==> config.mk <==
export PLATFORM = asap7
export DESIGN_NAME = mm_result_collector
export DESIGN_NICKNAME = d
export VERILOG_FILES = /design/src/rtl/mm_pkg.sv /design/src/rtl/mm_res_fifo.sv /design/src/rtl/mm_result_collector.sv
export SDC_FILE = /design/constraint.sdc
export NUM_CORES = 2
export LEC_CHECK = 0
export BUFFER_PORTS_ARGS = -buffer_cell BUFx2_ASAP7_75t_R
export CAP_MARGIN = 25
export CORE_ASPECT_RATIO = 1.2
export CORE_UTILIZATION = 50
export CORNER = BC
export CTS_CLUSTER_SIZE = 40
export DETAILED_ROUTE_END_ITERATION = 7
export PLACE_DENSITY = 0.7
export REMOVE_ABC_BUFFERS = 1
export SLEW_MARGIN = 20
export SYNTH_ARGS = -nofsm -noshare
export SYNTH_HDL_FRONTEND = slang
export SYNTH_HIERARCHICAL = 1
export SYNTH_MINIMUM_KEEP_SIZE = 0
export SYNTH_SLANG_ARGS = --single-unit
==> constraint.sdc <==
# times in ps, capacitances in fF
create_clock -name clk -period 1041 [get_ports clk]
set_input_delay 104.1 -clock clk [delete_from_list [all_inputs] [get_ports clk]]
set_output_delay 104.1 -clock clk [all_outputs]
set_load 2 [all_outputs]
==> src/rtl/mm_pkg.sv <==
// mm_pkg: shared definitions for the matrix-multiply result collector.
//   - Default width constants (operand width, engine result width, output width).
//   - Collector state encoding.
//   - FIFO entry layout for the default configuration. The top level builds the
//     same layout locally from its own parameters.
package mm_pkg;

  localparam int N_DEF     = 20;
  localparam int RES_W_DEF = 2 * N_DEF;
  localparam int OUT_W_DEF = 32;

  typedef enum logic [1:0] {
    ST_IDLE    = 2'd0,
    ST_COLLECT = 2'd1,
    ST_DRAIN   = 2'd2,
    ST_DONE    = 2'd3
  } mm_state_e;

  typedef struct packed {
    logic [OUT_W_DEF-1:0] data;
    logic [N_DEF-1:0]     row;
    logic [N_DEF-1:0]     col;
    logic                 last;
  } mm_entry_t;

endpackage

==> src/rtl/mm_res_fifo.sv <==
// mm_res_fifo: synchronous show-ahead FIFO.
// The head entry is visible on rdata_o whenever empty_o is low. The pointers
// carry one extra wrap bit so that full and empty can be told apart.
// Ports:
//   clk_i, rst_ni  clock, asynchronous active-low reset
//   srst_i         synchronous flush (both pointers back to zero)
//   push_i         write wdata_i (taken when not full, or when full with a pop)
//   pop_i          drop the head entry (ignored when empty)
//   rdata_o        head entry
//   full_o, empty_o occupancy flags
module mm_res_fifo #(
  parameter int W     = 8,
  parameter int DEPTH = 8
) (
  input  logic         clk_i,
  input  logic         rst_ni,
  input  logic         srst_i,
  input  logic         push_i,
  input  logic         pop_i,
  input  logic [W-1:0] wdata_i,
  output logic [W-1:0] rdata_o,
  output logic         full_o,
  output logic         empty_o
);

  localparam int AW = $clog2(DEPTH);
  localparam logic [AW:0] PTR_ONE = {{AW{1'b0}}, 1'b1};

  logic [AW:0]  wr_ptr_q, wr_ptr_d;
  logic [AW:0]  rd_ptr_q, rd_ptr_d;
  logic [W-1:0] mem_q [DEPTH];
  logic         do_push_s;
  logic         do_pop_s;

  assign empty_o   = (wr_ptr_q == rd_ptr_q);
  assign full_o    = (wr_ptr_q[AW] != rd_ptr_q[AW]) &&
                     (wr_ptr_q[AW-1:0] == rd_ptr_q[AW-1:0]);
  assign do_pop_s  = pop_i && !empty_o;
  // With full and pop together the new word lands in the slot being vacated.
  assign do_push_s = push_i && (!full_o || do_pop_s);
  assign rdata_o   = mem_q[rd_ptr_q[AW-1:0]];

  // Next-state pointers: flush wins over push/pop.
  always_comb begin
    wr_ptr_d = wr_ptr_q;
    rd_ptr_d = rd_ptr_q;
    if (srst_i) begin
      wr_ptr_d = {(AW+1){1'b0}};
      rd_ptr_d = {(AW+1){1'b0}};
    end else begin
      if (do_push_s) begin
        wr_ptr_d = wr_ptr_q + PTR_ONE;
      end else begin
        wr_ptr_d = wr_ptr_q;
      end
      if (do_pop_s) begin
        rd_ptr_d = rd_ptr_q + PTR_ONE;
      end else begin
        rd_ptr_d = rd_ptr_q;
      end
    end
  end

  // Pointer registers.
  always_ff @(posedge clk_i or negedge rst_ni) begin
    if (!rst_ni) begin
      wr_ptr_q <= {(AW+1){1'b0}};
      rd_ptr_q <= {(AW+1){1'b0}};
    end else begin
      wr_ptr_q <= wr_ptr_d;
      rd_ptr_q <= rd_ptr_d;
    end
  end

  // Storage array; cleared on reset so the head never carries unknown data.
  always_ff @(posedge clk_i or negedge rst_ni) begin
    if (!rst_ni) begin
      for (int i = 0; i < DEPTH; i++) begin
        mem_q[i] <= {W{1'b0}};
      end
    end else if (do_push_s && !srst_i) begin
      mem_q[wr_ptr_q[AW-1:0]] <= wdata_i;
    end
  end

endmodule

==> src/rtl/mm_result_collector.sv <==
// mm_result_collector: captures matrix-multiply results (row-major, one per
// write pulse), tags them with (row, col) and streams them out on valid/ready.
// A FIFO absorbs sink backpressure because the engine cannot be stalled.
// Build option: define MM_RES_SAT_EN to saturate results to the signed OUT_W
// range (adds the sticky err_sat output); otherwise results are truncated.
// Ports:
//   clk, reset (async, active low)
//   start, cfg_rows, cfg_cols        job start and C dimensions
//   write, write_data, finish        engine result strobe/data, finish flag
//   out_valid/out_ready/out_data/out_row/out_col/out_last   result stream
//   busy, done                       COLLECT/DRAIN, DONE status
//   err_ovf, err_unexp, err_short    sticky protocol errors (err_sat optional)
module mm_result_collector
  import mm_pkg::*;
#(
  parameter int N     = N_DEF,
  parameter int OUT_W = OUT_W_DEF,
  parameter int DEPTH = 8
) (
  input  logic             clk,
  input  logic             reset,
  input  logic             start,
  input  logic [N-1:0]     cfg_rows,
  input  logic [N-1:0]     cfg_cols,
  input  logic             write,
  input  logic [2*N-1:0]   write_data,
  input  logic             finish,
  output logic             out_valid,
  input  logic             out_ready,
  output logic [OUT_W-1:0] out_data,
  output logic [N-1:0]     out_row,
  output logic [N-1:0]     out_col,
  output logic             out_last,
  output logic             busy,
  output logic             done,
  output logic             err_ovf,
  output logic             err_unexp,
  output logic             err_short
`ifdef MM_RES_SAT_EN
  ,
  output logic             err_sat
`endif
);

  localparam int RES_W = 2 * N;
  localparam logic [N-1:0]     ONE_N = {{(N-1){1'b0}}, 1'b1};
  localparam logic [RES_W-1:0] ONE_W = {{(RES_W-1){1'b0}}, 1'b1};

  typedef struct packed {
    logic [OUT_W-1:0] data;
    logic [N-1:0]     row;
    logic [N-1:0]     col;
    logic             last;
  } entry_t;

  mm_state_e        state_q, state_d;
  logic [N-1:0]     rows_q, rows_d, cols_q, cols_d;
  logic [N-1:0]     wr_row_q, wr_row_d, wr_col_q, wr_col_d;
  logic [RES_W-1:0] total_q, total_d, cnt_q, cnt_d;
  logic             err_ovf_q, err_ovf_d, err_unexp_q, err_unexp_d;
  logic             err_short_q, err_short_d;
  logic [OUT_W-1:0] data_s;
  logic             last_s, push_req_s, push_s, pop_s, flush_s;
  logic             valid_s, full_s, empty_s;
  entry_t           wentry_s, head_s;

`ifdef MM_RES_SAT_EN
  logic clip_s, err_sat_q, err_sat_d;

  // Clamp v to the signed OUT_W range; the MSB of the result flags clipping.
  function automatic logic [OUT_W:0] sat_fn(input logic [RES_W-1:0] v);
    logic [RES_W-OUT_W:0] hi;
    hi = v[RES_W-1:OUT_W-1];
    if ((hi == {(RES_W-OUT_W+1){1'b0}}) || (hi == {(RES_W-OUT_W+1){1'b1}})) begin
      sat_fn = {1'b0, v[OUT_W-1:0]};
    end else if (v[RES_W-1]) begin
      sat_fn = {1'b1, 1'b1, {(OUT_W-1){1'b0}}};
    end else begin
      sat_fn = {1'b1, 1'b0, {(OUT_W-1){1'b1}}};
    end
  endfunction

  assign {clip_s, data_s} = sat_fn(write_data);
  assign err_sat = err_sat_q;
`else
  assign data_s = write_data[OUT_W-1:0];
  if (OUT_W < RES_W) begin : g_trunc
    logic unused_hi_s;
    assign unused_hi_s = ^write_data[RES_W-1:OUT_W];
  end
`endif

  assign last_s     = (wr_row_q == rows_q - ONE_N) && (wr_col_q == cols_q - ONE_N);
  assign wentry_s   = {data_s, wr_row_q, wr_col_q, last_s};
  assign valid_s    = !empty_s && ((state_q == ST_COLLECT) || (state_q == ST_DRAIN));
  assign pop_s      = valid_s && out_ready;
  assign push_req_s = write && (state_q == ST_COLLECT);
  assign push_s     = push_req_s && (!full_s || pop_s);

  mm_res_fifo #(
    .W     ($bits(entry_t)),
    .DEPTH (DEPTH)
  ) u_fifo (
    .clk_i   (clk),
    .rst_ni  (reset),
    .srst_i  (flush_s),
    .push_i  (push_s),
    .pop_i   (pop_s),
    .wdata_i (wentry_s),
    .rdata_o (head_s),
    .full_o  (full_s),
    .empty_o (empty_s)
  );

  // Collector FSM, coordinate/count tracking and sticky error flags.
  always_comb begin
    state_d     = state_q;
    rows_d      = rows_q;
    cols_d      = cols_q;
    total_d     = total_q;
    cnt_d       = cnt_q;
    wr_row_d    = wr_row_q;
    wr_col_d    = wr_col_q;
    err_ovf_d   = err_ovf_q;
    err_unexp_d = err_unexp_q;
    err_short_d = err_short_q;
    flush_s     = 1'b0;
`ifdef MM_RES_SAT_EN
    err_sat_d   = err_sat_q;
`endif
    case (state_q)
      ST_IDLE, ST_DONE: begin
        if (start) begin
          rows_d      = cfg_rows;
          cols_d      = cfg_cols;
          total_d     = {{N{1'b0}}, cfg_rows} * {{N{1'b0}}, cfg_cols};
          cnt_d       = {RES_W{1'b0}};
          wr_row_d    = {N{1'b0}};
          wr_col_d    = {N{1'b0}};
          err_ovf_d   = 1'b0;
          err_unexp_d = 1'b0;
          err_short_d = 1'b0;
`ifdef MM_RES_SAT_EN
          err_sat_d   = 1'b0;
`endif
          flush_s     = 1'b1;
          if ((cfg_rows == {N{1'b0}}) || (cfg_cols == {N{1'b0}})) begin
            state_d = ST_DONE;
          end else begin
            state_d = ST_COLLECT;
          end
        end else if (write) begin
          err_unexp_d = 1'b1;
        end else begin
          err_unexp_d = err_unexp_q;
        end
      end
      ST_COLLECT: begin
        if (push_s) begin
          cnt_d = cnt_q + ONE_W;
          if (wr_col_q == cols_q - ONE_N) begin
            wr_col_d = {N{1'b0}};
            wr_row_d = wr_row_q + ONE_N;
          end else begin
            wr_col_d = wr_col_q + ONE_N;
            wr_row_d = wr_row_q;
          end
          if (cnt_q + ONE_W == total_q) begin
            state_d = ST_DRAIN;
          end else begin
            state_d = ST_COLLECT;
          end
`ifdef MM_RES_SAT_EN
          if (clip_s) begin
            err_sat_d = 1'b1;
          end else begin
            err_sat_d = err_sat_q;
          end
`endif
        end else begin
          cnt_d = cnt_q;
        end
        if (push_req_s && !push_s) begin
          err_ovf_d = 1'b1;
        end else begin
          err_ovf_d = err_ovf_q;
        end
        // A finish that coincides with the final push is not short.
        if (finish && (cnt_d != total_q)) begin
          err_short_d = 1'b1;
        end else begin
          err_short_d = err_short_q;
        end
      end
      ST_DRAIN: begin
        if (write) begin
          err_unexp_d = 1'b1;
        end else begin
          err_unexp_d = err_unexp_q;
        end
        if (pop_s && head_s.last) begin
          state_d = ST_DONE;
        end else begin
          state_d = ST_DRAIN;
        end
      end
      default: begin
        state_d = ST_IDLE;
      end
    endcase
  end

  // State, configuration, counters and error registers.
  always_ff @(posedge clk or negedge reset) begin
    if (!reset) begin
      state_q     <= ST_IDLE;
      rows_q      <= {N{1'b0}};
      cols_q      <= {N{1'b0}};
      total_q     <= {RES_W{1'b0}};
      cnt_q       <= {RES_W{1'b0}};
      wr_row_q    <= {N{1'b0}};
      wr_col_q    <= {N{1'b0}};
      err_ovf_q   <= 1'b0;
      err_unexp_q <= 1'b0;
      err_short_q <= 1'b0;
`ifdef MM_RES_SAT_EN
      err_sat_q   <= 1'b0;
`endif
    end else begin
      state_q     <= state_d;
      rows_q      <= rows_d;
      cols_q      <= cols_d;
      total_q     <= total_d;
      cnt_q       <= cnt_d;
      wr_row_q    <= wr_row_d;
      wr_col_q    <= wr_col_d;
      err_ovf_q   <= err_ovf_d;
      err_unexp_q <= err_unexp_d;
      err_short_q <= err_short_d;
`ifdef MM_RES_SAT_EN
      err_sat_q   <= err_sat_d;
`endif
    end
  end

  // Stream fields read as zero whenever no word is offered.
  assign out_valid = valid_s;
  assign out_data  = valid_s ? head_s.data : {OUT_W{1'b0}};
  assign out_row   = valid_s ? head_s.row  : {N{1'b0}};
  assign out_col   = valid_s ? head_s.col  : {N{1'b0}};
  assign out_last  = valid_s && head_s.last;
  assign busy      = (state_q == ST_COLLECT) || (state_q == ST_DRAIN);
  assign done      = (state_q == ST_DONE);
  assign err_ovf   = err_ovf_q;
  assign err_unexp = err_unexp_q;
  assign err_short = err_short_q;

endmodule
==> impl_summary.md <==
Run status
The flow ran to the end, but the final reports show violations. The checks that failed: max-slew violations.

Clocking
The clock transition at the registers of the reported paths is 14 ps. TritonCTS built the clock tree. The clock passes through at most 3 buffers. The number of gates resized after cts is 0. The later-pin clock latency in the skew report is 78 ps. In this run the post-CTS setup repair buffer count came out at 0.

The total CTS buffers is 40. In this run, post-CTS hold repair placed 0 buffers. Counting every sink on the clock net gives 757. The number of levels in the clock H-tree is 2. CTS placed an instance of BUFx16f_ASAP7_75t_R at the clock tree root.

Power and ir drop
The internal portion of total power is 6.509 mW. The clock power share is 9.0%. Of the total power, the share spent switching nets is 41.37%.

Power spread over the standard cell area amounts to 12560 nW/um^2. The combinational share of power is 71.2%. Sequential cells account for 19.8% of the total power. The leakage power total is 499.5 nW. The worst vdd rail ir drop is 13.58 mV.

In this run the power spent charging and discharging nets is 4.594 mW.

Worst setup path
For the worst setup path, the data arrival time is 786 ps. STA classifies the critical path endpoint as a flop. Of all nets on the critical path, the largest fanout is 24. The required time of the critical path is 1097 ps. STA classifies the critical path startpoint as a primary input.

Among the stages of the critical path, the cell type that occurs most often is FAx1_ASAP7_75t_R. On the worst path, the slowest cell contributes a delay of 86 ps. The category of the critical setup timing path is in -> reg.

The cell family contributing the most delay on the critical path is adder cells. The combined buffer and inverter count along the critical path is 7. The largest individual stage delay along the critical path comes from the cell FAx1_ASAP7_75t_R.

Placement
Timing analysis after detailed placement gives a worst setup slack of 237.2 ps. During placement, the flow inserted port buffers numbering 156. The sum of net half-perimeters after detailed placement is 11830 um. The routability congestion estimate is 0.5802.

Timing
On the final layout, the worst clock skew is 11.00 ps. The top achievable clock speed is 1369 MHz. The count of final setup violators is 0. The number of max-slew violations in the final report is 60.

At the pin with the least slew margin, the transition time is 400.4 ps. The final number of hold-violating endpoints was 0. The final worst slack is 310.3 ps. The final critical path takes up 70.19% of the cycle. Setup repair after global routing left no endpoint under its margin. In this run the tightest slew margin relative to its limit is -25.12%. Hold timing on the final database bottoms out at a slack of 29.91 ps.

The final critical-path required period is 730.7 ps.

Route
Dividing the detail-routed wire length by the instance count gives 2.500 um. For this run, the detailed router's first-pass iteration total came to 7. The number of DRC markers after the initial detailed-route iteration is 1382. In the routed design, unresolved DRC markers number 0. The via count normalized by instance count is 7.729. The detailed-route via count is 59000. The residual antenna-violating net count after detailed routing is 0. The final layout contains routed wiring with a total length of 19080 um.

Synthesis
The number of warnings printed during yosys synthesis is 33. The number of standard cells after synthesis is 6724. Sorting the synthesized cells by area gives the leading types as DFFASRHQNx1_ASAP7_75t_R (34%), FAx1_ASAP7_75t_R (7.5%), OA21x2_ASAP7_75t_R (7.3%), OR3x1_ASAP7_75t_R (6.4%), INVx1_ASAP7_75t_R (6.4%). The synthesized flop and latch total is 757. After synthesis, the mean cell area works out to 0.1249 um^2. After synthesis the cells add up to 839.9 um^2.

Among all flip-flop cells after synthesis, the most frequent one is DFFASRHQNx1_ASAP7_75t_R. The cell type contributing the most total cell area after synthesis is DFFASRHQNx1_ASAP7_75t_R. The unique cell type count in the Yosys netlist is 50. The proportion of register bits with asynchronous set or reset after synthesis is 100.0%. The share of synthesized area in the top cell type comes to 34.17%. The share of the yosys chip area belonging to registers is 34.17%.

Die
The count of boundary I/O pins is 165. In this run the vertical extent of the chip is 46.90 um. After floorplanning, the core was sized to cover 1665 um^2.

In this run the horizontal extent of the chip is 39.41 um. The area of the die is 1848 um^2. The initial core utilization is 50.45%.

The floorplan row count is 165.

Cells and area
The fraction of layout instances using a drive strength above 1 is 29.67%. In the final design database the tool counted 7585 nets. The utilization after layout is 53.12%. The number of diodes is 0. The multi-input combinational cell area is 458.6 um^2. Across the whole layout, storage elements account for 287.0 um^2.

The area added between synthesis and finish is 5.293%. The layout filler cell count is 8779.

GRT
The number of global-route vias before repair is 54130. Global routing used 12.10% of the available tracks across all layers. The total grt overflow is 0. The first global-routing pass estimated 29240 um of wire. The pin count of the biggest net entering global routing is 138.

Job
Max-cap violations in this run came to 0.

Hold path
The path class of the tightest hold or removal check is in -> async.
==> placed cells by master, fill, tap and decap left out, types with 7 or more instances in the layout <==
master                   instances
AND2x2_ASAP7_75t_R             515
AND3x1_ASAP7_75t_R             153
AND4x1_ASAP7_75t_R              33
AND5x1_ASAP7_75t_R              15
AO21x1_ASAP7_75t_R             435
AO221x1_ASAP7_75t_R              8
AO32x1_ASAP7_75t_R              14
AOI211x1_ASAP7_75t_R            11
AOI21x1_ASAP7_75t_R             93
BUFx12_ASAP7_75t_R              10
BUFx16f_ASAP7_75t_R              8
BUFx2_ASAP7_75t_R              158
BUFx24_ASAP7_75t_R              35
BUFx3_ASAP7_75t_R               31
BUFx6f_ASAP7_75t_R              15
DFFASRHQNx1_ASAP7_75t_R        757
FAx1_ASAP7_75t_R               310
INVx1_ASAP7_75t_R             1219
INVx3_ASAP7_75t_R                8
MAJx2_ASAP7_75t_R               43
NAND2x1_ASAP7_75t_R            349
NOR2x1_ASAP7_75t_R             195
NOR2x2_ASAP7_75t_R               7
OA211x2_ASAP7_75t_R            248
OA21x2_ASAP7_75t_R             601
OAI21x1_ASAP7_75t_R             26
OAI22x1_ASAP7_75t_R             11
OR2x2_ASAP7_75t_R               73
OR3x1_ASAP7_75t_R              617
OR4x1_ASAP7_75t_R               38
OR5x1_ASAP7_75t_R               20
TIEHIx1_ASAP7_75t_R            757
XNOR2x2_ASAP7_75t_R            234
XOR2x2_ASAP7_75t_R             111
==> sequential cells by signal (all words and copies together) (netlist names) <==
register         count
cnt_q               40
cols_q              20
err_ovf              1
err_short            1
err_unexp            1
rows_q              20
state_q              2
total_q             40
u_fifo/mem_q       584
u_fifo/rd_ptr_q      4
u_fifo/wr_ptr_q      4
wr_col_q            20
wr_row_q            20
==> logic make-up after synthesis <==
group           count (synthesis)  share of synthesized area [%]
compound gates               1464                          18.06
flops                         757                          34.17
xor+xnor                      348                          6.650
simple gates                 2036                          21.60
other cells                     2                        0.01042
fa+ha+maj                     353                          8.206
buf+inv                      1764                          11.31
==> synth_stat cells, types with 2 or more instances <==
| cell type | number |
|---|---|
| NOR2x2_ASAP7_75t_R | 4 |
| FAx1_ASAP7_75t_R | 310 |
| AOI221x1_ASAP7_75t_R | 3 |
| NAND3x1_ASAP7_75t_R | 2 |
| OAI21x1_ASAP7_75t_R | 26 |
| NOR3x1_ASAP7_75t_R | 4 |
| AOI211x1_ASAP7_75t_R | 11 |
| INVx1_ASAP7_75t_R | 1223 |
| DFFASRHQNx1_ASAP7_75t_R | 757 |
| TIEHIx1_ASAP7_75t_R | 2 |
| OR3x1_ASAP7_75t_R | 617 |
| OA211x2_ASAP7_75t_R | 248 |
| BUFx12f_ASAP7_75t_R | 3 |
| AOI21x1_ASAP7_75t_R | 93 |
| OA21x2_ASAP7_75t_R | 601 |
| AO22x1_ASAP7_75t_R | 2 |
| AND3x1_ASAP7_75t_R | 153 |
| INVx2_ASAP7_75t_R | 2 |
| BUFx6f_ASAP7_75t_R | 9 |
| OR5x1_ASAP7_75t_R | 25 |
| OR2x2_ASAP7_75t_R | 73 |
| AO32x1_ASAP7_75t_R | 14 |
| AO31x2_ASAP7_75t_R | 2 |
| AND2x2_ASAP7_75t_R | 515 |
| OR4x1_ASAP7_75t_R | 40 |
| BUFx4f_ASAP7_75t_R | 15 |
| XOR2x2_ASAP7_75t_R | 111 |
| XNOR2x1_ASAP7_75t_R | 3 |
| AO221x1_ASAP7_75t_R | 8 |
| AND5x1_ASAP7_75t_R | 17 |
| AND4x1_ASAP7_75t_R | 33 |
| AO211x2_ASAP7_75t_R | 3 |
| BUFx3_ASAP7_75t_R | 12 |
| BUFx2_ASAP7_75t_R | 500 |
| AOI22x1_ASAP7_75t_R | 3 |
| XNOR2x2_ASAP7_75t_R | 234 |
| OAI22x1_ASAP7_75t_R | 11 |
| MAJx2_ASAP7_75t_R | 43 |
| AO21x1_ASAP7_75t_R | 435 |
| NOR2x1_ASAP7_75t_R | 198 |
| NAND2x1_ASAP7_75t_R | 350 |
==> routing by layer <==
metal  routed length (um)  track usage [%]  up-vias
M4                   2168            1.860      226
M7                      5          0.02677        -
M5                    323            1.441        4
M3                  10280            27.45     3993
M2                   6299            27.67    33890
M6                      0                0        2
M1                      -                -    20890
==> path summary, 6_finish.rpt <==
path                                                start                       endpoint  slack, ps  cells after the start
max                                           cfg_cols[3]        total_q[39]$_DFFE_PN0P_        310                     27
min                                                 reset  u_fifo/mem_q[208]$_DFFE_PN0P_         30                      1
max reg2reg                u_fifo/rd_ptr_q[2]$_DFFE_PN0P_   u_fifo/mem_q[35]$_DFFE_PN0P_        382                     11
min reg2reg                       total_q[38]$_DFFE_PN0P_        total_q[38]$_DFFE_PN0P_         47                      1
max in group asynchronous                           reset  u_fifo/mem_q[458]$_DFFE_PN0P_        717                      3
min in group clk                                   finish          err_short$_DFFE_PN0P_         45                      3
==> power groups by stage <==
stage / registers, mW / clock network [mW] / logic, mW
2_1_floorplan: 2.33 / 0 / 7.50
3_3_place_gp: 2.22 / 0 / 7.83
3_5_place_dp: 2.23 / 0 / 7.89
4_1_cts: 2.20 / 0.995 / 7.91
5_1_grt: 2.23 / 1.03 / 8.22
6_report: 2.20 / 0.994 / 7.91
==> cell type report <==
type / instances / share of cell area [%]
clock buffer: 55 / 2.227
clock inverter: 18 / 0.2803
inverter: 1225 / 6.071
multi-input combinational: 4201 / 51.85
sequential: 757 / 32.45
tap: 413 / 1.362
tie: 757 / 3.744
timing repair buffer: 207 / 2.013
==> metrics by stage <==
stage                     power, mW  cell area (um^2)  instances  TNS, ps
after floorplan               9.834             831.6       6940  -519205
after global placement        10.05             860.7       7555        0
after detailed placement      10.11             861.1       7556        0
after CTS                     11.10             883.2       7629        0
after global routing          11.48             884.3       7633        0
final                         11.10             884.3       7633        0
Power figures use the tool's default switching activity.
